**config.mk**
```make
export PLATFORM = asap7
export DESIGN_NAME = apb_master_bridge
export DESIGN_NICKNAME = d
export VERILOG_FILES = /design/src/rtl/apb_master_bridge.sv
export SDC_FILE = /design/constraint.sdc
export NUM_CORES = 1
export LEC_CHECK = 0
export BUFFER_PORTS_ARGS = -buffer_cell BUFx2_ASAP7_75t_R
export CORE_MARGIN = 1
export CORE_UTILIZATION = 35
export CORNER = TC
export CTS_CLUSTER_SIZE = 12
export DETAILED_ROUTE_END_ITERATION = 16
export PLACE_DENSITY = 0.62
export REMOVE_ABC_BUFFERS = 1
export SLEW_MARGIN = 30
export SYNTH_ARGS = -nofsm -noshare
export SYNTH_HDL_FRONTEND = slang
export SYNTH_SLANG_ARGS = --single-unit
```
**constraint.sdc**
```tcl
# times in ps, capacitances in fF
create_clock -name clk -period 430 [get_ports clk]
set_input_delay 64.5 -clock clk [delete_from_list [all_inputs] [get_ports clk]]
set_output_delay 64.5 -clock clk [all_outputs]
set_load 1 [all_outputs]
```
**src/rtl/apb_master_bridge.sv**
```systemverilog
// Single-outstanding APB initiator: valid/ready command in, valid/ready response out.
// Every APB and response output is registered; cmd_ready is a pure state decode.
module apb_master_bridge #(
    parameter int unsigned TIMEOUT_CYCLES = 256,
    parameter int unsigned CNT_W          = 16
) (
    input  logic        clk,
    input  logic        rstn,
    input  logic        cmd_valid,
    output logic        cmd_ready,
    input  logic        cmd_write,
    input  logic [31:0] cmd_addr,
    input  logic [31:0] cmd_wdata,
    output logic        rsp_valid,
    input  logic        rsp_ready,
    output logic [31:0] rsp_rdata,
    output logic        rsp_err,
    output logic        rsp_timeout,
    output logic [31:0] paddr,
    output logic        psel,
    output logic        penable,
    output logic        pwrite,
    output logic [31:0] pwdata,
    input  logic [31:0] prdata,
    input  logic        pready,
    input  logic        pslverr
);

    typedef enum logic [1:0] {
        IDLE,
        SETUP,
        ACCESS,
        RESP
    } state_t;

    localparam logic [CNT_W-1:0] TO_LIM  = CNT_W'(TIMEOUT_CYCLES);
    localparam logic [CNT_W-1:0] CNT_ONE = CNT_W'(1);
    localparam bit               TO_EN   = (TIMEOUT_CYCLES != 0);

    state_t           state_q, state_d;
    logic [CNT_W-1:0] cnt_q, cnt_d;

    logic        psel_d, penable_d, pwrite_d;
    logic [31:0] paddr_d, pwdata_d;
    logic        rsp_valid_d, rsp_err_d, rsp_timeout_d;
    logic [31:0] rsp_rdata_d;
    logic        expire;

    assign cmd_ready = (state_q == IDLE);

    // Expiry looks at the count before this edge's increment.
    assign expire = TO_EN && ((cnt_q + CNT_ONE) == TO_LIM);

    always_ff @(posedge clk or negedge rstn) begin
        if (!rstn) begin
            state_q     <= IDLE;
            cnt_q       <= '0;
            psel        <= 1'b0;
            penable     <= 1'b0;
            pwrite      <= 1'b0;
            paddr       <= '0;
            pwdata      <= '0;
            rsp_valid   <= 1'b0;
            rsp_rdata   <= '0;
            rsp_err     <= 1'b0;
            rsp_timeout <= 1'b0;
        end else begin
            state_q     <= state_d;
            cnt_q       <= cnt_d;
            psel        <= psel_d;
            penable     <= penable_d;
            pwrite      <= pwrite_d;
            paddr       <= paddr_d;
            pwdata      <= pwdata_d;
            rsp_valid   <= rsp_valid_d;
            rsp_rdata   <= rsp_rdata_d;
            rsp_err     <= rsp_err_d;
            rsp_timeout <= rsp_timeout_d;
        end
    end

    always_comb begin
        state_d       = state_q;
        cnt_d         = cnt_q;
        psel_d        = psel;
        penable_d     = penable;
        pwrite_d      = pwrite;
        paddr_d       = paddr;
        pwdata_d      = pwdata;
        rsp_valid_d   = rsp_valid;
        rsp_rdata_d   = rsp_rdata;
        rsp_err_d     = rsp_err;
        rsp_timeout_d = rsp_timeout;

        unique case (state_q)
            IDLE: begin
                if (cmd_valid) begin
                    paddr_d   = cmd_addr;
                    pwdata_d  = cmd_wdata;
                    pwrite_d  = cmd_write;
                    psel_d    = 1'b1;
                    penable_d = 1'b0;
                    state_d   = SETUP;
                end
            end
            SETUP: begin
                penable_d = 1'b1;
                cnt_d     = '0;
                state_d   = ACCESS;
            end
            ACCESS: begin
                // A ready slave wins over an expiring counter.
                if (pready) begin
                    rsp_rdata_d   = pwrite ? 32'h0 : prdata;
                    rsp_err_d     = pslverr;
                    rsp_timeout_d = 1'b0;
                    rsp_valid_d   = 1'b1;
                    psel_d        = 1'b0;
                    penable_d     = 1'b0;
                    state_d       = RESP;
                end else begin
                    cnt_d = cnt_q + CNT_ONE;
                    if (expire) begin
                        rsp_rdata_d   = 32'h0;
                        rsp_err_d     = 1'b1;
                        rsp_timeout_d = 1'b1;
                        rsp_valid_d   = 1'b1;
                        psel_d        = 1'b0;
                        penable_d     = 1'b0;
                        state_d       = RESP;
                    end
                end
            end
            RESP: begin
                if (rsp_ready) begin
                    rsp_valid_d = 1'b0;
                    state_d     = IDLE;
                end
            end
            default: state_d = IDLE;
        endcase
    end

endmodule

```
==> results.md, run 1 <==
- Vias/cell: 5.89
- Worst R2R Start: cnt_q[0]$_DFFE_PN0P_
- Distinct cells, synth: 28
- Drt first-iter violations: 134
- R2r setup slk: 40 ps
- PortBufs: 205
- Post-Syn Area: 78.1 um2
- Area Growth Syn to Fin: 44.2%
- Leak: 75.4 nW
- Routed WL per cell: 1.67 um
- Largest fanout on the critical path: 23
- Syn Area/Cell: 0.149 um2
- Total power: 1.56 mW
- Finished Core Util: 50.9%
- Commonest non-fill, non-tap cell in the layout: BUFx2
- Setup violators final: 0
- Yosys warning total: 1
- CP required: 503 ps
- Layout fillers: 1138
- Core Region: 221 um2
- Cell Pwr Density: 13800 nW/um2
- Seq/Total Area, Yosys: 58.2%
- Syn Inst Count: 525
- Clock-pin slew on the worst setup and hold paths: 14 ps
- Die area: 287 um2
- Startpoint Class: flop
- Largest net degree at the start of global routing: 121
- TritonCTS clock tree: built
- Yosys reg bits: 120
- Min Tclk post-route: 390 ps
- Initial Utilization: 35.3%
- Max Clk Rate: 2570 MHz
- H-tree levels: 4
- Measured slew at the worst slew-check pin: 204 ps
- GPL Wtd Cong: 0.548
- Grt ovf: 0
- Pre-antenna DRT Iters: 4
- Hold Vio Cnt, Final: 0
- RSZ-0062 raised after global routing: false
- Max cap viols: 0
- Inserted Clock Buffers: 17
- Status: complete, no violations
- Peak VDD IR: 3180 uV
- Final WL: 1.77 mm
- Row cnt: 55
- Vias in the first global route: 5553
- Residual DRC: 0
- Ys flop type: DFFASRHQNx1
- Diode count: 0
- Gr usage total: 7.29%
- Die height: 16.9 um
- Worst Clk Skew: 7.80 ps
- Hold crit path type: input pin to asynchronous set/reset pin
- Critical path class: flop to flop
- Clock latency at the later pin of the worst-skew pair: 85 ps
- Worst Setup End Kind: flop
- First-pass GRT wire length: 2.69 mm
- HPWL after DPL: 1.25 mm
- Clk root buf: BUFx4
- DP Cell Count: 935
- Post-DRT Antenna Nets: 0
- Crit share post-route: 90.6%
- Commonest cells after routing, fill and taps aside: 300 x BUFx2, 120 x DFFASRHQNx1, 120 x TIEHIx1
- CTS max path bufs: 2
- Post_cts resized: 0
- Sink Count: 120
- Die X: 16.9 um
- IO Count: 206
- Final std cells w/o fill: 1062
- Async SR Flop Fraction: 100%
- Max-slew headroom: 36.2%
- Final net count: 1043
- CP arrival: 463 ps
- Via count: 6252
- Worst hold slack: 2.47 ps
- Critical R2R Capture: rsp_rdata[23]$_DFFE_PN0P_
- Worst Reg-to-Reg Cells: 6
- Max-slew violation count: 0
- Share of cells above drive strength 1: 39.1%
worst max path at each step:
stage,startpoint,end,slack (ps)
2_1_floorplan,state_q[0]$_DFFE_PN0P_,state_q[0]$_DFFE_PN0P_,-257
3_3_place_gp,cnt_q[0]$_DFFE_PN0P_,rsp_timeout$_DFFE_PN0P_,52
3_5_place_dp,cnt_q[0]$_DFFE_PN0P_,rsp_timeout$_DFFE_PN0P_,49
4_1_cts,cnt_q[0]$_DFFE_PN0P_,rsp_rdata[5]$_DFFE_PN0P_,45
5_1_grt,cnt_q[0]$_DFFE_PN0P_,rsp_rdata[19]$_DFFE_PN0P_,30
6_report,cnt_q[0]$_DFFE_PN0P_,rsp_rdata[23]$_DFFE_PN0P_,40
report_power, final:
group	total (mW)	internal (mW)	switching (mW)
combinational	0.609	0.329	0.280
sequential	0.593	0.503	0.0900
clock	0.356	0.215	0.141
total	1.56	1.05	0.511
through the flow:
stage	instance area (um2)	setup slack, ps	setup TNS (ps)
finish	113	40.3	0
global route	113	30.1	0
CTS	108	45.5	0
detailed placement	99.9	49.1	0
global placement	99.9	52.2	0
floorplan	80.9	-257	-13932
sequential cells by signal (all words and copies together), names as in the netlist, 2 cells and up:
| signal | count |
|---|---|
| paddr | 32 |
| pwdata | 32 |
| rsp_rdata | 32 |
| cnt_q | 16 |
| state_q | 2 |
cell families after synthesis:
logic type	after synthesis	share of synthesized area (%)
xor gates and xnor gates	4	0.821
and+or+nand+nor	117	13.3
other	1	0.0560
buffers and inverters	143	9.41
AOI/OAI and AO/OA	140	18.1
DFF	120	58.2
repair_timing:
action	CTS	global route
hold buffers	36	58
setup endpoints to repair	0	0
hold endpoints to repair	36	64
setup buffers	0	0
worst max-delay path, stage by stage, from the launching register on:
cell         delay (ps)
DFFASRHQNx1          77
OR4x2                63
OR5x1                68
OR4x1                51
AO211x2              43
BUFx6f               34
AO32x1               36
synthesized netlist by cell type, types with 4 or more instances:
library cell  count  area [um2]
DFFASRHQNx1     120        45.5
INVx1           113        4.94
AO21x1           80        7.00
NOR2x1           69        6.04
AO32x1           33        3.85
BUFx2            27        1.97
AND2x2           10       0.875
NAND2x1           9       0.787
OAI21x1           9        1.05
OR3x1             9       0.787
AND3x1            8       0.700
OA21x2            7       0.714
OR4x1             5       0.510
OA211x2           4       0.467
final cells by class:
| class | count | area, um2 | area share, % |
|---|---|---|---|
| clock buffer | 23 | 4.33 | 3.85 |
| clock inverter | 8 | 0.729 | 0.647 |
| inverter | 113 | 4.94 | 4.39 |
| multi-input combinational | 261 | 25.2 | 22.4 |
| sequential | 120 | 45.5 | 40.4 |
| tap | 110 | 3.21 | 2.85 |
| tie | 120 | 5.25 | 4.66 |
| timing repair buffer | 307 | 23.4 | 20.8 |
routing by layer:
layer / track usage (%) / up-vias / wire, um
M1: - / 2405 / -
M2: 17.0 / 3284 / 652
M3: 12.9 / 434 / 804
M4: 3.20 / 129 / 210
M5: 3.18 / 0 / 106
M6: 0 / 0 / 0
M7: 0 / - / 0
Power figures use the tool's default switching activity.
==> run 2, diff against run 1 <==
CELL_PAD_IN_SITES_DETAIL_PLACEMENT = 1   (was not set)
CELL_PAD_IN_SITES_GLOBAL_PLACEMENT = 1   (was not set)
PLACE_DENSITY = 0.75   (was 0.62)
==> run 2 against run 1 <==
  * Combinational power is 1% higher
  * Sequential share of layout area is 0.13 points higher
  * Final cell count is 0.66% higher
  * Count of clock-buffer cells in the layout stayed put
  * Largest power group unchanged
==> results.md, run 2 (synthesis results as in run 1) <==
- Largest registers: paddr: 32 flops, pwdata: 32 flops, rsp_rdata: 32 flops
- Die height: 16.9 um (unchanged)
- Crit share post-route: 88.9% (-1.7 points)
- Power share of the combinational group: 39.4% (+0.3 points)
- Total power: 1.56 mW (+0.27%)
- Status: complete, no violations
- Reg power frac: 38.1% (about the same)
- Routed WL per cell: 1.85 um (+11%)
- Hold crit path type: input pin to asynchronous set/reset pin
- Worst Reg-to-Reg Cells: 6 (unchanged)
- Largest net degree at the start of global routing: 103 (-15%)
- PortBufs: 205 (unchanged)
- Inserted Clock Buffers: 17 (unchanged)
- Diode count: 0 (unchanged)
- Commonest cells after routing, fill and taps aside: 307 x BUFx2, 120 x DFFASRHQNx1, 120 x TIEHIx1
- HPWL after DPL: 1.37 mm (+9.4%)
- Critical path class: flop to flop
- Max-slew headroom: 40.1% (+3.9 points)
- Clk pwr share: 22.5% (-0.3 points)
- Commonest non-fill, non-tap cell in the layout: BUFx2
- Total negative slack: 0 ps (unchanged)
- Max Clk Rate: 2610 MHz (+1.9%)
- Vias/cell: 5.95 (+1.0%)
- Largest fanout on the critical path: 18 (-22%)
- Worst R2R Start: cnt_q[1]$_DFFE_PN0P_
- Cell area after placement: 100 um2 (about the same)
- NetSw: 524 uW (+2.5%)
- Via count: 6359 (+1.7%)
- Peak VDD IR: 3300 uV (+3.6%)
- CP arrival: 456 ps (-7 ps)
- Critical R2R Capture: rsp_rdata[6]$_DFFE_PN0P_
- Gr usage total: 8.00% (+0.71 points)
- Hold Vio Cnt, Final: 0 (unchanged)
- Wire length on M2: 692 um (+6.1%)
- Measured slew at the worst slew-check pin: 192 ps (-12.4 ps)
- P_int: 1.04 mW (-0.82%)
- Clock latency at the later pin of the worst-skew pair: 84 ps (about the same)
- Area of the multi-input gates: 25.2 um2 (unchanged)
- FF+latch area: 45.5 um2 (unchanged)
- Min Tclk post-route: 382 ps (-7.32 ps)
- CP startpoint: cnt_q[1]$_DFFE_PN0P_
- Crit path to: rsp_rdata[6]$_DFFE_PN0P_
- First-pass GRT wire length: 2.94 mm (+9.0%)
- Leak: 74.3 nW (-1.4%)
- Worst Clk Skew: 6.74 ps (-1.06 ps)
- Final instance area: 112 um2 (-0.31%)
- Setup violators final: 0 (unchanged)
- M4 routed wirelength: 204 um (-2.9%)
- Sink Count: 120 (unchanged)
- Max cap viols: 0 (unchanged)
- Startpoint Class: flop
- TritonCTS clock tree: built
- Final net count: 1049 (+0.58%)
- Vias in the first global route: 5896 (+6.2%)
- Clock-pin slew on the worst setup and hold paths: 14 ps (about the same)
- Share of cells above drive strength 1: 39.5% (+0.44 points)
- CP required: 504 ps (about the same)
- Layout fillers: 1573 (+38%)
- Post-DRT Antenna Nets: 0 (unchanged)
- H-tree levels: 4 (unchanged)
- CTS max path bufs: 2 (unchanged)
- Cell Pwr Density: 13900 nW/um2 (+0.58%)
- Residual DRC: 0 (unchanged)
- Final WL: 1.98 mm (+12%)
- Core Region: 221 um2 (unchanged)
- Grt ovf: 0 (unchanged)
- Worst Setup End Kind: flop
- Max-slew violation count: 0 (unchanged)
- Post_cts resized: 0 (unchanged)
- R2r setup slk: 48 ps (+7 ps)
- Drt first-iter violations: 201 (+50%)
- Pre-antenna DRT Iters: 4 (unchanged)
- Area Growth Syn to Fin: 43.7%
- Die area: 287 um2 (unchanged)
- GPL Wtd Cong: 0.533 (-2.6%)
- DR WL M3: 969 um (+21%)
- Top sig layer: M5
- Die X: 16.9 um (unchanged)
- Row cnt: 55 (unchanged)
- Clk root buf: BUFx4
- Initial Utilization: 35.3% (unchanged)
- IO Count: 206 (unchanged)
- Sw frac: 33.5% (+0.73 points)
- RSZ-0062 raised after global routing: false
-- run 2: cell count changes in the layout (fill, tap and decap cells not counted) --
| cell | delta |
|---|---|
| BUFx3 | +4 |
| BUFx10 | -1 |
| INVx4 | -3 |
| BUFx2 | +7 |
| BUFx6f | -2 |
| INVx3 | +3 |
| INVx6 | -1 |
| INVx5 | +2 |
| BUFx24 | -1 |
| BUFx16f | -1 |
-- run 2: layer usage --
metal / vias up / GRT usage (%)
M1: 2418 / -
M2: 3433 / 17.2
M3: 382 / 15.6
M4: 126 / 3.27
M5: 0 / 3.43
M6: 0 / 0
M7: - / 0
-- run 2: cell type report --
| class | count | share of cell area (%) |
|---|---|---|
| timing repair buffer | 313 | 20.6 |
| clock buffer | 23 | 3.74 |
| tie | 120 | 4.68 |
| multi-input combinational | 261 | 22.5 |
| clock inverter | 9 | 0.688 |
| inverter | 113 | 4.40 |
| tap | 110 | 2.86 |
| sequential | 120 | 40.5 |
-- run 2: timing repair --
item	CTS	global route
setup buffers	0	0
hold buffers	51	49
endpoints found under the hold margin	66	49
-- run 2: worst min-delay path by stage --
stage	to	slack, ps
floorplan	cnt_q[0]$_DFFE_PN0P_	43
global route	pwdata[0]$_DFFE_PN0P_	8
finish	pwdata[0]$_DFFE_PN0P_	15
CTS	pwdata[14]$_DFFE_PN0P_	0.09
global placement	rsp_timeout$_DFFE_PN0P_	68
detailed placement	rsp_timeout$_DFFE_PN0P_	67
-- run 2: critical path: stages, from the launching register on --
cell	delay, ps
DFFASRHQNx1	73
OR4x2	61
OR5x1	68
OR4x1	50
AO211x2	49
BUFx3	35
AO32x1	33
-- run 2: power groups by stage --
stage	registers (mW)	logic, mW	clock network (mW)
finish	0.594	0.615	0.352
global route	0.603	0.652	0.369
CTS	0.594	0.609	0.358
detailed placement	0.600	0.599	0
global placement	0.598	0.593	0
floorplan	0.590	0.401	0
-- run 2: stage by stage --
stage	instances	hold WS (ps)	utilization, %	worst slack, ps
6_report	1069	14.6	50.7	47.6
3_5_place_dp	937	67.0	45.2	51.8
5_1_grt	1069	7.99	50.7	32.6
3_3_place_gp	937	67.6	45.2	56.4
2_1_floorplan	614	43.3	-	-257
4_1_cts	1020	0.0937	49.1	47.2
==> run 3, diff against run 2 <==
CORE_UTILIZATION = 30   (was 35)
PLACE_DENSITY = 0.66   (was 0.75)
==> run 3 against run 2 <==
  * Largest cell class unchanged
  * Register-to-register slack worse by 3 ps
  * Clock power down 3%
  * Critical path depth is the same
  * Final cell count is 0.75% higher
  * Clock skew up 2.1 ps
  * Total power shrank 0.71%
  * Sequential share of layout area shrank 0.25 points
  * Worst setup slack lost 2.9 ps
  * Count of clock-buffer cells in the layout is 4 lower
  * Global-route usage down 0.71 points
  * Highest routed layer unchanged
  * Sequential cell count unchanged
==> results.md, run 3 (synthesis results as in run 1) <==
- Status: complete, no violations
- DP Cell Count: 946 (+0.96%)
- Via count: 6373 (+0.22%)
- Gr usage total: 7.29% (-0.71 points)
- IO Count: 206 (unchanged)
- Row cnt: 59 (+7.3%)
- Post_cts resized: 0 (unchanged)
- TritonCTS clock tree: built
- Measured slew at the worst slew-check pin: 207 ps (+15.4 ps)
- Startpoint Class: flop
- Reg power frac: 38.2% (about the same)
- Worst Setup End Kind: flop
- Crit share post-route: 89.6% (+0.69 points)
- Die X: 18.1 um (+7.1%)
- Share of cells above drive strength 1: 39.5% (unchanged)
- P_int: 1.02 mW (-1.6%)
- Clock latency at the later pin of the worst-skew pair: 86 ps (+2 ps)
- Min Tclk post-route: 385 ps (+2.95 ps)
- Cell area after placement: 100 um2 (+0.38%)
- Commonest non-fill, non-tap cell in the layout: BUFx2
- Largest registers: paddr: 32 flops, pwdata: 32 flops, rsp_rdata: 32 flops
- HPWL after DPL: 1.38 mm (+0.75%)
- Max-slew violation count: 0 (unchanged)
- CP required: 504 ps (about the same)
- Peak VDD IR: 4140 uV (+26%)
- Residual DRC: 0 (unchanged)
- Critical path class: flop to flop
- Final instance area: 113 um2 (+0.62%)
- Worst hold slack: 4.90 ps (-9.66 ps)
- NetSw: 529 uW (+0.97%)
- Vias in the first global route: 6080 (+3.1%)
- Clock-pin slew on the worst setup and hold paths: 14 ps (about the same)
- Final WL: 2.00 mm (+1.2%)
- Hold crit path type: input pin to flop
- First-pass GRT wire length: 3.06 mm (+4.2%)
- Worst Clk Skew: 8.84 ps (+2.11 ps)
- Routed WL per cell: 1.86 um (+0.41%)
- Drt first-iter violations: 109 (-46%)
- Core Region: 256 um2 (+16%)
- Diode count: 0 (unchanged)
- Post-DRT Antenna Nets: 0 (unchanged)
- Clk pwr share: 21.9% (-0.6 points)
- Total power: 1.55 mW (-0.71%)
- Final std cells w/o fill: 1077 (+0.75%)
- Grt ovf: 0 (unchanged)
- Commonest cells after routing, fill and taps aside: 303 x BUFx2, 120 x DFFASRHQNx1, 120 x TIEHIx1
- CTS max path bufs: 2 (unchanged)
- Die height: 18.1 um (+7.1%)
- Vias/cell: 5.92 (-0.52%)
- Leak: 75.3 nW (+1.4%)
- PortBufs: 205 (unchanged)
- Die area: 329 um2 (+15%)
- Sw frac: 34.1% (+0.57 points)
- Initial Utilization: 30.5% (-4.8 points)
- Sink Count: 120 (unchanged)
- CP arrival: 460 ps (+4 ps)
- Pre-antenna DRT Iters: 3 (-1)
- Post-CTS Setup Inserts: 0 (unchanged)
- Hold Vio Cnt, Final: 0 (unchanged)
- Max-slew headroom: 35.3% (-4.8 points)
- Clk root buf: BUFx4
- Area Growth Syn to Fin: 44.6%
- Setup violators final: 0 (unchanged)
- Largest fanout on the critical path: 20 (+2)
- Cell Pwr Density: 13700 nW/um2 (-1.3%)
- Power share of the combinational group: 39.9% (+0.5 points)
- Inserted Clock Buffers: 17 (unchanged)
- Cts hold-fix bufs: 82 (+61%)
- H-tree levels: 4 (unchanged)
- Final net count: 1049 (unchanged)
- Max cap viols: 0 (unchanged)
- Largest net degree at the start of global routing: 107 (+3.9%)
- RSZ-0062 raised after global routing: false
- GPL Wtd Cong: 0.536 (+0.60%)
- Max Clk Rate: 2590 MHz (-0.76%)
[run 3: final timing paths]
check / startpoint / to / slack (ps) / depth (start not counted)
min in group asynchronous: rstn / paddr[5]$_DFFE_PN0P_ / 7 / 2
min: pready / rsp_timeout$_DFFE_PN0P_ / 5 / 2
min reg2reg: rsp_timeout$_DFFE_PN0P_ / rsp_timeout$_DFFE_PN0P_ / 61 / 1
max reg2reg: cnt_q[1]$_DFFE_PN0P_ / rsp_rdata[13]$_DFFE_PN0P_ / 45 / 6
max: cnt_q[1]$_DFFE_PN0P_ / rsp_rdata[13]$_DFFE_PN0P_ / 45 / 6
max in group asynchronous: rstn / pwdata[27]$_DFFE_PN0P_ / 319 / 3
[run 3: critical path: stages (launching register included)]
cell	delay [ps]
DFFASRHQNx1	71
OR4x2	61
OR5x1	68
OR4x1	50
AO211x2	51
BUFx3	37
AO32x1	32
[run 3: routing by layer]
metal  GRT usage, %  routed length, um  part of all wire [%]
M2             16.1                746                    37
M3             14.2                931                    47
M4             2.96                194                   9.7
M5             2.80                129                   6.4
M6                0                  0                     0
M7                0                  0                     0
[run 3: metrics by stage]
stage                     TNS, ps  utilization, %  setup WS, ps
after floorplan            -13932               -          -257
after global placement          0            39.2          52.1
after detailed placement        0            39.2          50.0
after CTS                       0            43.4          45.7
after global routing            0            44.1          31.9
final                           0            44.1          44.6
[run 3: cell type report]
| type | instances | area (um2) |
|---|---|---|
| Sequential cell | 120 | 45.5 |
| Multi-Input combinational cell | 261 | 25.2 |
| Fill cell | 1719 | 143 |
| Tie cell | 120 | 5.25 |
| Timing Repair Buffer | 313 | 23.6 |
| Tap cell | 118 | 3.44 |
| Clock buffer | 19 | 3.62 |
| Inverter | 113 | 4.94 |
| Clock inverter | 13 | 1.39 |
[run 3: power groups by stage]
stage,logic [mW],registers [mW],clock network [mW]
floorplan,0.401,0.590,0
global placement,0.598,0.597,0
detailed placement,0.602,0.598,0
CTS,0.617,0.592,0.348
global route,0.659,0.600,0.359
finish,0.619,0.592,0.340
